**config.mk**
```make
export PLATFORM = ihp-sg13g2
export DESIGN_NAME = rock_setpoint_ctrl
export DESIGN_NICKNAME = d
export VERILOG_FILES = /design/src/rtl/rock_setpoint_ctrl_pkg.sv /design/src/rtl/rock_step_counter.sv /design/src/rtl/rock_setpoint_ctrl.sv
export SDC_FILE = /design/constraint.sdc
export NUM_CORES = 1
export LEC_CHECK = 0
export BUFFER_PORTS_ARGS = -buffer_cell sg13g2_buf_2
export CAP_MARGIN = 15
export CORE_MARGIN = 24
export CORE_UTILIZATION = 61
export CTS_BUF_LIST = sg13g2_buf_2 sg13g2_buf_4 sg13g2_buf_8
export DETAILED_ROUTE_END_ITERATION = 16
export PLACE_DENSITY_LB_ADDON = 0.3
export SYNTH_ARGS = -nofsm -noshare
export SYNTH_HDL_FRONTEND = slang
export SYNTH_SLANG_ARGS = --single-unit
```
**constraint.sdc**
```tcl
create_clock -name clk -period 1.77 [get_ports clk]
set_input_delay 0.177 -clock clk [delete_from_list [all_inputs] [get_ports clk]]
set_output_delay 0.177 -clock clk [all_outputs]
set_load 0.05 [all_outputs]
```
**src/rtl/rock_setpoint_ctrl_pkg.sv**
```systemverilog
// Shared defaults and types for the cradle-drive setpoint controller.
package rock_pkg;

    localparam int DEF_WIDTH   = 4;
    localparam int DEF_A_INIT  = 5;
    localparam int DEF_F_INIT  = 5;
    localparam int DEF_HOLDOFF = 1000;

    typedef enum logic [1:0] {
        STEP_NONE,
        STEP_UP,
        STEP_DOWN
    } step_t;

    // A hold-off of 0 still needs a one-bit (always zero) timer register.
    function automatic int ho_width(input int holdoff);
        return (holdoff > 0) ? $clog2(holdoff + 1) : 1;
    endfunction

endpackage

```
**src/rtl/rock_step_counter.sv**
```systemverilog
// One setpoint channel: rising-edge request detect, hold-off timer and a
// saturating up/down count that never wraps.
module rock_step_counter
    import rock_pkg::*;
#(
    parameter int WIDTH   = DEF_WIDTH,
    parameter int INIT    = DEF_A_INIT,
    parameter int MAX     = (2 ** DEF_WIDTH) - 1,
    parameter int HOLDOFF = DEF_HOLDOFF
) (
    input  logic             clk,
    input  logic             rst_n,
    input  logic             i_init,
    input  logic             i_up,
    input  logic             i_down,
    output logic [WIDTH-1:0] o_count,
    output logic [WIDTH-1:0] o_count_next
);

    localparam int               HO_W    = ho_width(HOLDOFF);
    localparam logic [WIDTH:0]   MAX_X   = (WIDTH + 1)'(MAX);
    localparam logic [WIDTH-1:0] INIT_V  = WIDTH'(INIT);
    localparam logic [HO_W-1:0]  HO_LOAD = HO_W'(HOLDOFF);

    if (INIT > MAX || MAX >= (1 << WIDTH) || INIT < 0) begin : g_bad_params
        $error("rock_step_counter: INIT must be <= MAX and MAX < 2**WIDTH");
    end

    logic             r_up_q;
    logic             r_down_q;
    logic [HO_W-1:0]  r_ho;
    logic [WIDTH-1:0] r_count;

    logic             w_up_ev;
    logic             w_down_ev;
    logic             w_open;
    logic [WIDTH:0]   w_inc;
    logic [WIDTH:0]   w_dec;
    logic [HO_W-1:0]  w_ho_next;
    logic [WIDTH-1:0] w_count_next;
    step_t            w_step;

    assign w_up_ev   = i_up & ~r_up_q;
    assign w_down_ev = i_down & ~r_down_q;
    assign w_open    = (r_ho == '0);
    assign w_inc     = {1'b0, r_count} + (WIDTH + 1)'(1);
    assign w_dec     = {1'b0, r_count} - (WIDTH + 1)'(1);

    // Simultaneous up and down cancel each other and leave the timer idle.
    always_comb begin
        w_step = STEP_NONE;
        if (!i_init && w_open && (w_up_ev != w_down_ev)) begin
            w_step = w_up_ev ? STEP_UP : STEP_DOWN;
        end
    end

    always_comb begin
        w_count_next = r_count;
        w_ho_next    = r_ho;
        if (i_init) begin
            w_count_next = INIT_V;
            w_ho_next    = '0;
        end else begin
            case (w_step)
                STEP_UP: begin
                    w_count_next = (w_inc > MAX_X) ? MAX_X[WIDTH-1:0] : w_inc[WIDTH-1:0];
                    w_ho_next    = HO_LOAD;
                end
                STEP_DOWN: begin
                    // Borrow out of the extended result means we were already at 0.
                    w_count_next = w_dec[WIDTH] ? '0 : w_dec[WIDTH-1:0];
                    w_ho_next    = HO_LOAD;
                end
                default: begin
                    if (!w_open) begin
                        w_ho_next = r_ho - HO_W'(1);
                    end
                end
            endcase
        end
    end

    always_ff @(posedge clk or negedge rst_n) begin
        if (!rst_n) begin
            r_up_q   <= 1'b0;
            r_down_q <= 1'b0;
            r_ho     <= '0;
            r_count  <= INIT_V;
        end else begin
            r_up_q   <= i_up;
            r_down_q <= i_down;
            r_ho     <= w_ho_next;
            r_count  <= w_count_next;
        end
    end

    assign o_count      = r_count;
    assign o_count_next = w_count_next;

endmodule

```
**src/rtl/rock_setpoint_ctrl.sv**
```systemverilog
// Amplitude/frequency setpoint controller: two independent step channels plus
// registered zero flags and a change strobe aligned with the setpoints.
module rock_setpoint_ctrl
    import rock_pkg::*;
#(
    parameter int WIDTH   = DEF_WIDTH,
    parameter int A_INIT  = DEF_A_INIT,
    parameter int F_INIT  = DEF_F_INIT,
    parameter int A_MAX   = (2 ** WIDTH) - 1,
    parameter int F_MAX   = (2 ** WIDTH) - 1,
    parameter int HOLDOFF = DEF_HOLDOFF
) (
    input  logic             clk,
    input  logic             reset_n,
    input  logic             init,
    input  logic             Ahoog,
    input  logic             Alaag,
    input  logic             Fhoog,
    input  logic             Flaag,
    output logic [WIDTH-1:0] A,
    output logic [WIDTH-1:0] F,
    output logic             F0,
    output logic             AF0,
    output logic             changed
);

    localparam logic F0_RST  = (F_INIT == 0);
    localparam logic AF0_RST = (A_INIT == 0) && (F_INIT == 0);

    logic [WIDTH-1:0] w_a_next;
    logic [WIDTH-1:0] w_f_next;
    logic             r_f0;
    logic             r_af0;
    logic             r_changed;

    rock_step_counter #(
        .WIDTH   (WIDTH),
        .INIT    (A_INIT),
        .MAX     (A_MAX),
        .HOLDOFF (HOLDOFF)
    ) u_amp (
        .clk          (clk),
        .rst_n        (reset_n),
        .i_init       (init),
        .i_up         (Ahoog),
        .i_down       (Alaag),
        .o_count      (A),
        .o_count_next (w_a_next)
    );

    rock_step_counter #(
        .WIDTH   (WIDTH),
        .INIT    (F_INIT),
        .MAX     (F_MAX),
        .HOLDOFF (HOLDOFF)
    ) u_freq (
        .clk          (clk),
        .rst_n        (reset_n),
        .i_init       (init),
        .i_up         (Fhoog),
        .i_down       (Flaag),
        .o_count      (F),
        .o_count_next (w_f_next)
    );

    // Flags come from next-state values so they update on the same edge as A/F.
    always_ff @(posedge clk or negedge reset_n) begin
        if (!reset_n) begin
            r_f0      <= F0_RST;
            r_af0     <= AF0_RST;
            r_changed <= 1'b0;
        end else begin
            r_f0      <= (w_f_next == '0);
            r_af0     <= (w_a_next == '0) && (w_f_next == '0);
            r_changed <= (w_a_next != A) || (w_f_next != F);
        end
    end

    assign F0      = r_f0;
    assign AF0     = r_af0;
    assign changed = r_changed;

endmodule
```
# Word level (Yosys, flattened, before mapping)
# Cells that the tools add are included.
# op_classes
bitwise_logic	8
mul	0
shift	0
n_mux	18
addsub	6
n_eq_ne	10
order_cmp	2
n_reduce_logical	13
div_mod_pow	0
# op_table
op	n
$mux W10	6
$mux W4	6
$logic_not A10 Y1	2
$sub A10 B1 Y10 const B	2
$pmux W4 S2	2
$add A4 B1 Y5 const B	2
$gt A5 B4 Y1 const B	2
$sub A4 B1 Y5 const B	2
$logic_not A4 Y1	2
$mux W2	4
$ne A4 B4 Y1	2
$ne A3 B3 Y1 const B	2
$logic_and A1 B1 Y1	5
$and A1 B1 Y1	4
$eq A2 B1 Y1 const B	2
$eq A2 B2 Y1 const B	2
$not A1 Y1	4
$reduce_or A2 Y1	2
$ne A1 B1 Y1	2
$logic_not A1 Y1	1
$logic_or A1 B1 Y1	1
# totals
mem_count	0
ram_bits	0
elab_cells	68
output_inout_bits	11
romBits	0
regBits	35
latch_bits	0
inputBits	7

# Longest topological paths before layout
# Gate-level depths: netlist of the first run.
# depth
depth_word	10
ltp_mapped	8
mapped_depth_nobuf	6

# Cells and area by module
# A second synthesis of the first run with hierarchy kept.
# unflattened
cells_unflattened	208
area_unflattened_um2	3501.8
# by_module_without_submodules
mod	n_inst	seq_area_each_um2	cells_each	area_per_inst_um2
rock_step_counter at u_amp	1	783.8	93	1585.8
rock_step_counter at u_freq	1	783.8	98	1582.1
rock_setpoint_ctrl	1	147.0	17	333.8

# Worst setup path after synthesis of the first run
# OpenSTA, ideal clock, no wires.
# synth_path
kind	flip-flop to flip-flop
startpoint	register u_freq.r_ho[0]
endpoint	register r_af0 (netlist: AF0)
n_path_buf	0
slack_ns	0.303
required_time_ns	1.650
setup_time_ns	0.120
period_less_slack_ns	1.467
stages_incl_launch_ff	7
arrival_ns	1.347
path_cell_list	dfrbpq_1 > nor4_2 > nand3_1 > nor3_2 > mux2_2 > nor4_2 > and4_1
# synth_between
elab_chain_cells	9
word_cells_on_any_way	10
classes_between	eq/ne: 2; mux: 3; reduce/logical: 5
# synth_lines
element	line	text
start: declaration	rock_step_counter.sv:31	logic [HO_W-1:0] r_ho;
start signal: assignment	rock_step_counter.sv:92	r_ho <= w_ho_next;
$logic_not A10 Y1 (*)	rock_step_counter.sv:45	assign w_open = (r_ho == '0);
$logic_and A1 B1 Y1 (*) (2 in series)	rock_step_counter.sv:52	if (!i_init && w_open && (w_up_ev != w_down_ev)) begin
$mux W2 (*)	rock_step_counter.sv:52	
$eq A2 B2 Y1 / $eq A2 B1 Y1 (equally long branches)	rock_step_counter.sv:64	case (w_step)
$pmux W4 S2 (*)	rock_step_counter.sv:64	
$mux W4 (*)	rock_step_counter.sv:60	if (i_init) begin
$logic_not A4 Y1 (*)	rock_setpoint_ctrl.sv:74	r_af0 <= (w_a_next == '0) && (w_f_next == '0);
$logic_and A1 B1 Y1 (*)	rock_setpoint_ctrl.sv:74	
end signal: assignment	rock_setpoint_ctrl.sv:74	
end: declaration	rock_setpoint_ctrl.sv:33	logic r_af0;
# Mark *: on every way between the ends. The rest lies on a longest branch, timed or not.
# A chain may end at the register's enable or synchronous reset.

# Worst setup path in the final report of the first run
# layout_path
startpoint	register u_amp.r_ho[0]
endpoint	register r_af0 (netlist: AF0)
# layout_between
elab_chain_cells	9
word_cells_on_any_way	10
classes_between	eq/ne: 2; mux: 3; reduce/logical: 5
# layout_lines
element	line
start: declaration	rock_step_counter.sv:31
start signal: assignment	rock_step_counter.sv:92
$logic_not A10 Y1 (*)	rock_step_counter.sv:45
$logic_and A1 B1 Y1 (*) (2 in series)	rock_step_counter.sv:52
$mux W2 (*)	rock_step_counter.sv:52
$eq A2 B2 Y1 / $eq A2 B1 Y1 (equally long branches)	rock_step_counter.sv:64
$pmux W4 S2 (*)	rock_step_counter.sv:64
$mux W4 (*)	rock_step_counter.sv:60
$logic_not A4 Y1 (*)	rock_setpoint_ctrl.sv:74
$logic_and A1 B1 Y1 (*)	rock_setpoint_ctrl.sv:74
# Marks and branches as above.

==> impl_metrics.json, run 1 <==
{
  "status": "completed",
  "initial_core_util": 0.6599,
  "fmax_ghz": 0.6380,
  "die_w_um": 125.2,
  "grt_pass1_vias": 1775,
  "wl_per_cell_um": 22.65,
  "hpwl_um": 4794,
  "setup_tns_ns": 0,
  "nFillCells": 249,
  "leakage_nw": 115.9,
  "cts_buffers": 9,
  "routabilityCongestion": 0.4653,
  "arrival_ns": 1.67,
  "hp-class": "primary input to register",
  "synthFlopType": "dfrbpq_1",
  "slew_viol_final": 0,
  "path_max_fanout": 8,
  "die_h_um": 125.2,
  "layout-area-overhead-vs-synth_pct": 9.721,
  "power_density_nw_per_um2": 685.1,
  "drv_fanout": 0,
  "path_cells": "or4_1 -> or3_1 -> nor3_2 -> nand3_1 -> a221oi_1 -> and4_1",
  "vdd_drop_max_mv": 2.900,
  "yosys_warnings": 1,
  "multi_input_area_um2": 1791,
  "place_ws_ns": 0.2219,
  "cts_hold_buf": 0,
  "setup_viol": 0,
  "row_count": 19,
  "grtUsageTotal": 0.05810,
  "worstSetupEndpointType": "register",
  "cp_slowest_cell": "or4_1",
  "drc_errors": 0,
  "drtIter0Drc": 137,
  "postCtsSetupBuffers": 0,
  "vias": 1778,
  "finalCritPeriodShare": 0.8856,
  "syn_nets": 240,
  "antenna_cells": 0,
  "hold_ws_ns": 0.04419,
  "antenna_found_initial": 0,
  "worst-path-buf-inv": 0,
  "hold_viol": 0,
  "synth.distinct_cells": 32,
  "io-pin-count": 18,
  "finalPower_mw": 2.736,
  "tapCellCount": 0,
  "final_cell_mix": "dfrbpq_1, nor2_1, o21ai_1",
  "crit_type": "register to register",
  "tritoncts": "done",
  "numPortBuffers": 17,
  "skew_ns": 0.004577,
  "clk_latency_ns": 0.22,
  "cts_buffer_depth": 2,
  "cts_sinks": 35,
  "layout.area.seq_um2": 1715,
  "final_net_count": 275,
  "rsz0062_at_grt": "no",
  "syn_avg_cell_area_um2": 15.62,
  "final_util": 0.7240,
  "first_pass_iters": 4,
  "setup_ws_ns": 0.2025,
  "critPathTopFamily": "simple AND/OR/NAND/NOR gates",
  "h-tree-depth": 3,
  "drive_gt1_frac": 0.1181,
  "grt_pass1_wl_um": 10450,
  "ant_nets": 0,
  "cp-start-kind": "register",
  "tightest_slew_ns": 0.2550,
  "clk_pin_slew_ns": 0.04,
  "clockRootBuffer": "buf_4",
  "vias_per_cell": 6.561,
  "fin_crit_ns": 1.567,
  "cts_resized": 0,
  "grt_overflow": 0,
  "netlist_area_um2": 3640,
  "ys_seq_area_frac": 0.4711,
  "grt_max_degree": 9,
  "finalWirelength_um": 6137,
  "cap_violations": 0,
  "synthCells": 233,
  "dieArea_um2": 15690,
  "cp.required_ns": 1.87,
  "relSlewSlack": 0.8983,
  "final_common_cell": "dfrbpq_1",
  "max_stage_delay_ns": 0.29,
  "ys_seq_elements": 35,
  "design.core.area_um2": 5516
}
## per-layer routing
metal	track usage	up-vias	wire [um]	share of wire
Metal1	-	921	-	-
Metal2	0.1458	818	3253	0.53
Metal3	0.09264	37	2745	0.45
Metal4	0	2	125	0.020
Metal5	0	-	13	0.0021
## worst paths after layout
check / start / end / slack (ns) / depth (start not counted)
max reg2reg: u_amp.r_ho[0] / AF0 / 0.20 / 6
max: u_amp.r_ho[0] / AF0 / 0.20 / 6
min in group asynchronous: reset_n / u_freq.r_down_q / 0.15 / 1
max in group asynchronous: reset_n / u_amp.r_ho[7] / 1.15 / 3
min reg2reg: u_amp.r_ho[0] / u_amp.r_ho[0] / 0.29 / 1
min: Flaag / u_freq.r_down_q / 0.04 / 1
## cells in the mapped netlist, types with 5 or more instances
| cell type | n | share of area |
|---|---|---|
| dfrbpq_1 | 35 | 0.47 |
| nor2_1 | 21 | 0.042 |
| o21ai_1 | 21 | 0.052 |
| a21oi_1 | 16 | 0.040 |
| nand2b_1 | 14 | 0.035 |
| nand2_1 | 13 | 0.026 |
| nor2b_1 | 12 | 0.030 |
| and2_1 | 11 | 0.027 |
| inv_1 | 11 | 0.016 |
| nor3_1 | 9 | 0.022 |
| buf_1 | 7 | 0.014 |
| a221oi_1 | 6 | 0.024 |
| nand3_1 | 6 | 0.015 |
| or2_1 | 6 | 0.015 |
| nand3b_1 | 5 | 0.017 |
| nand4_1 | 5 | 0.015 |
## sequential cells by signal, summed over array words and instances (netlist names), 4 cells and up
register,count
u_amp.r_ho,10
u_freq.r_ho,10
u_amp.o_count,4
u_freq.o_count,4
## worst register-to-register path, stage delays in order, from the launching register on
cell	delay [ns]
dfrbpq_1	0.20
or4_1	0.29
or3_1	0.26
nor3_2	0.18
nand3_1	0.14
a221oi_1	0.18
and4_1	0.19
## through the flow
step,cell area (um^2),instances
2_1_floorplan,3640,233
3_3_place_gp,3836,257
3_5_place_dp,3836,257
4_1_cts,3993,271
5_1_grt,3993,271
6_report,3993,271
## report_power, final
group          switching, mW  internal (mW)
registers              0.123           1.38
logic                  0.479          0.374
clock network          0.190          0.195
## kinds of logic after synthesis
family | count (synthesis) | share of synthesized area
and+or+nand+nor | 119 | 0.3111
DFF | 35 | 0.4711
buffers and inverters | 20 | 0.03689
AOI/OAI and AO/OA | 49 | 0.1356
xor gates and xnor gates | 5 | 0.01994
muxes | 5 | 0.02542
## layout make-up
cell class / count / share of cell area
multi-input cells: 178 / 0.4484
flip-flops and latches: 35 / 0.4294
repair buffers: 33 / 0.06770
clock buffers: 9 / 0.03271
clock inverters: 5 / 0.006815
inverters: 11 / 0.01499
Note: power is estimated with default switching activity, not from simulation.
==> run 2: changes to the inputs <==
CAP_MARGIN = not set   (was 15)
CORE_UTILIZATION = 25   (was 61)
==> impl_metrics.json, run 2 (synthesized netlist as in run 1, its figures left out) <==
{
  "wl_per_cell_um": 24.89,
  "final_net_count": 275,
  "max_stage_delay_ns": 0.29,
  "routabilityCongestion": 0.4678,
  "antenna_cells": 0,
  "grt_overflow": 0,
  "finalPower_mw": 2.728,
  "hpwl_um": 5250,
  "reg.largest.list": "u_amp.r_ho (10), u_freq.r_ho (10)",
  "fin_crit_ns": 1.555,
  "row_count": 31,
  "cp.required_ns": 1.88,
  "hold_viol": 0,
  "status": "completed",
  "cts_sinks": 35,
  "hp-class": "primary input to register",
  "top_usage_layer": "Metal2",
  "antenna_found_initial": 0,
  "tapCellCount": 0,
  "drc_errors": 0,
  "vias": 1722,
  "drv_fanout": 0,
  "numPortBuffers": 17,
  "ant_nets": 0,
  "setup_tns_ns": 0,
  "path_cells": "or4_1 -> or3_1 -> nor3_2 -> nand3_1 -> a221oi_1 -> and4_1",
  "design_area_um2": 3993,
  "leakage_nw": 642.4,
  "die_h_um": 168.7,
  "arrival_ns": 1.66,
  "hold_ws_ns": 0.04288,
  "metal3_usage": 0.05781,
  "setup_viol": 0,
  "skew_ns": 0.007812,
  "grtUsageTotal": 0.03407,
  "drtIter0Drc": 67,
  "first_pass_iters": 4,
  "final_util": 0.2829,
  "final_cell_mix": "dfrbpq_1, nor2_1, o21ai_1",
  "design.core.area_um2": 14120,
  "finalCritPeriodShare": 0.8788,
  "relSlewSlack": 0.8877,
  "cts_hold_buf": 0,
  "clk_latency_ns": 0.23,
  "slew_viol_final": 0,
  "final_common_cell": "dfrbpq_1",
  "vias_per_cell": 6.354,
  "postPlaceCellArea_um2": 3836,
  "cts_buffers": 9,
  "die_w_um": 168.7,
  "crit_type": "register to register",
  "path_max_fanout": 8,
  "layout-area-overhead-vs-synth_pct": 9.721,
  "vdd_drop_max_mv": 2.921,
  "initial_core_util": 0.2578,
  "drive_gt1_frac": 0.1181,
  "tritoncts": "done",
  "cp-start-kind": "register",
  "cts_resized": 0,
  "rsz0062_at_grt": "no",
  "dieArea_um2": 28450,
  "cap_violations": 0,
  "worstSetupEndpointType": "register",
  "cp_slowest_cell": "or4_1",
  "tightest_slew_ns": 0.2816,
  "clk_pin_slew_ns": 0.04,
  "cts_buffer_depth": 2,
  "finalWirelength_um": 6745,
  "power_density_nw_per_um2": 683.0,
  "grt_use_metal2": 0.08084,
  "worst-path-buf-inv": 0,
  "clockRootBuffer": "buf_4",
  "use_metal4": 0,
  "critPathTopFamily": "simple AND/OR/NAND/NOR gates",
  "h-tree-depth": 3,
  "postCtsSetupBuffers": 0,
  "fmax_ghz": 0.6429,
  "grt_pass1_wl_um": 10910,
  "io-pin-count": 18,
  "grt_max_degree": 9,
  "grt_pass1_vias": 1811
}
==> run 2: power by group <==
part           internal [mW]  total, mW  switching [mW]
Clock                  0.195      0.389           0.194
Sequential              1.38       1.50           0.120
Combinational          0.374      0.842           0.468
==> run 2: worst paths after layout <==
check                              start         endpoint  slack (ns)  cells after the start
hold / removal                     Flaag  u_freq.r_down_q        0.04                      1
min in group asynchronous        reset_n    u_freq.r_up_q        0.19                      1
max in group asynchronous        reset_n   u_freq.r_ho[5]        1.13                      3
setup reg to reg           u_amp.r_ho[0]              AF0        0.21                      6
hold reg to reg            u_amp.r_ho[0]    u_amp.r_ho[0]        0.30                      1
setup / recovery           u_amp.r_ho[0]              AF0        0.21                      6
==> run 2: worst reg2reg max path, stage delays in order, from the launching register on <==
cell and delay, ns:
dfrbpq_1 0.20, or4_1 0.29, or3_1 0.26, nor3_2 0.17
nand3_1 0.14, a221oi_1 0.19, and4_1 0.19
==> run 2: final cells by class <==
cell class | instances | area, um^2
fillers | 971 | 10120
multi-input cells | 178 | 1791
flip-flops and latches | 35 | 1715
repair buffers | 33 | 270.3
clock buffers | 9 | 130.6
inverters | 11 | 59.88
clock inverters | 5 | 27.22
==> run 2: through the flow <==
stage | setup WS [ns] | cells
2_1_floorplan | 0.3033 | 233
3_3_place_gp | 0.2576 | 257
3_5_place_dp | 0.2277 | 257
4_1_cts | 0.2077 | 271
5_1_grt | 0.1021 | 271
6_report | 0.2145 | 271
==> run 2: metal layers <==
layer	up-vias	wire, um
Metal3	12	3173
Metal5	-	0
Metal2	790	3493
Metal1	920	-
Metal4	0	79
==> run 3: changes to the inputs <==
BUFFER_PORTS_ARGS = -buffer_cell sg13g2_buf_4   (was -buffer_cell sg13g2_buf_2)
clock period = 1.5 ns   (was 1.77 ns; I/O delays follow)
==> impl_metrics.json, run 3 (synthesized netlist as in run 1, its figures left out) <==
{
  "status": "completed",
  "grt_max_degree": 9,
  "slew_viol_final": 0,
  "h-tree-depth": 3,
  "cp.required_ns": 1.61,
  "row_count": 31,
  "grt_pass1_wl_um": 11540,
  "cts_buffer_depth": 2,
  "clk_pin_slew_ns": 0.04,
  "antenna_cells": 0,
  "cts_buffers": 9,
  "pwr-share-clk": 0.140,
  "clk_latency_ns": 0.23,
  "pwr-share-comb": 0.333,
  "grtUsageTotal": 0.03607,
  "design_area_um2": 4267,
  "drive_gt1_frac": 0.1176,
  "drtIter0Drc": 96,
  "p_int_mw": 2.370,
  "grt_overflow": 0,
  "place_ws_ns": 0.05201,
  "hp-class": "primary input to register",
  "tapCellCount": 0,
  "cts_sinks": 35,
  "power_frac_seq": 0.527,
  "final_net_count": 293,
  "dieArea_um2": 28450,
  "initial_core_util": 0.2578,
  "hold_viol": 0,
  "die_w_um": 168.7,
  "ant_nets": 0,
  "switching_share": 0.2913,
  "numPortBuffers": 17,
  "layout-area-overhead-vs-synth_pct": 17.25,
  "vias": 1787,
  "path_max_fanout": 5,
  "arrival_ns": 1.56,
  "drc_errors": 0,
  "vdd_drop_max_mv": 4.967,
  "die_h_um": 168.7,
  "cp-start-kind": "register",
  "finalPower_mw": 3.345,
  "finalCritPeriodShare": 0.9670,
  "vias_per_cell": 6.183,
  "grt_pass1_vias": 1805,
  "reg.largest.list": "u_amp.r_ho (10), u_freq.r_ho (10)",
  "finalWirelength_um": 7034,
  "hpwl_um": 5320,
  "final_common_cell": "dfrbpq_1",
  "first_pass_iters": 4,
  "clockRootBuffer": "buf_4",
  "io-pin-count": 18,
  "postPlaceCellArea_um2": 3986,
  "antenna_found_initial": 0,
  "fin_crit_ns": 1.451,
  "setup_ws_ns": 0.04943,
  "skew_ns": 0.007521,
  "final_cell_mix": "dfrbpq_1, buf_1, buf_4",
  "switching_power_mw": 0.9744,
  "worstSetupEndpointType": "register",
  "tritoncts": "done",
  "relSlewSlack": 0.9067,
  "cap_violations": 0,
  "design.core.area_um2": 14120,
  "drv_fanout": 0,
  "setup_viol": 0,
  "crit_type": "register to register",
  "wl_per_cell_um": 24.34,
  "tightest_slew_ns": 0.2340,
  "fmax_ghz": 0.6894,
  "power_density_nw_per_um2": 783.8,
  "leakage_nw": 630.7,
  "final_util": 0.3023,
  "routabilityCongestion": 0.4681
}
## run 3: changes by cell type in the layout (fill, tap and decap cells not counted)
cell and delta:
buf_2 -17, buf_1 +14, nor2b_2 +1, buf_4 +17, nor4_1 -1, nor4_2 +1, dlygate4sd3_1 +4, nor2b_1 -1
## run 3: worst max-delay path: stages (launching register included)
cell and delay (ns):
dfrbpq_1 0.21, or4_1 0.24, or3_1 0.21, nor3_2 0.17, nand3_1 0.14, a221oi_1 0.18
and4_1 0.19
## run 3: final cells by class
class	instances	area (um^2)
inverter	11	59.88
timing repair buffer	51	529.8
sequential	35	1715
clock inverter	5	27.22
fill	959	9850
clock buffer	9	130.6
multi-input combinational	178	1805
## run 3: stage by stage
stage,TNS [ns],hold slack (ns),cells
after detailed placement,0,0.2452,265
after CTS,0,0.001738,282
after floorplan,0,0.1822,233
after global placement,0,0.2456,265
final,0,0.07921,289
after global routing,-0.03207,0.06650,289
## run 3: power by group through the flow
stage	logic [mW]	clock network (mW)	registers, mW
2_1_floorplan	0.795	0	1.76
3_3_place_gp	1.06	0	1.77
3_5_place_dp	1.06	0	1.78
4_1_cts	1.07	0.491	1.76
5_1_grt	1.24	0.530	1.79
6_report	1.11	0.470	1.76
## run 3: timing repair
action / 4_1_cts / 5_1_grt
gates resized for setup: 0 / 2
endpoints found under the setup margin: 0 / 2
setup buffers: 0 / 6
hold endpoints to repair: 3 / 1
hold buffers: 3 / 1
## run 3: final timing paths
| check | from | endpoint | slack [ns] | depth (start not counted) |
|---|---|---|---|---|
| worst max register to register | u_amp.r_ho[4] | AF0 | 0.05 | 6 |
| worst max-delay path | u_amp.r_ho[4] | AF0 | 0.05 | 6 |
| min in group asynchronous | reset_n | changed | 0.12 | 1 |
| worst min register to register | u_amp.r_ho[0] | u_amp.r_ho[0] | 0.29 | 1 |
| worst min-delay path | init | u_amp.r_ho[8] | 0.08 | 2 |
| max in group asynchronous | reset_n | u_freq.r_ho[4] | 1.08 | 2 |
## run 3: routing by layer
metal   vias up  track usage  routed length [um]
Metal1      957            -                   -
Metal2      793      0.09045                3662
Metal3       37      0.05744                3227
Metal4        0            0                 144
Metal5        -            0                   0
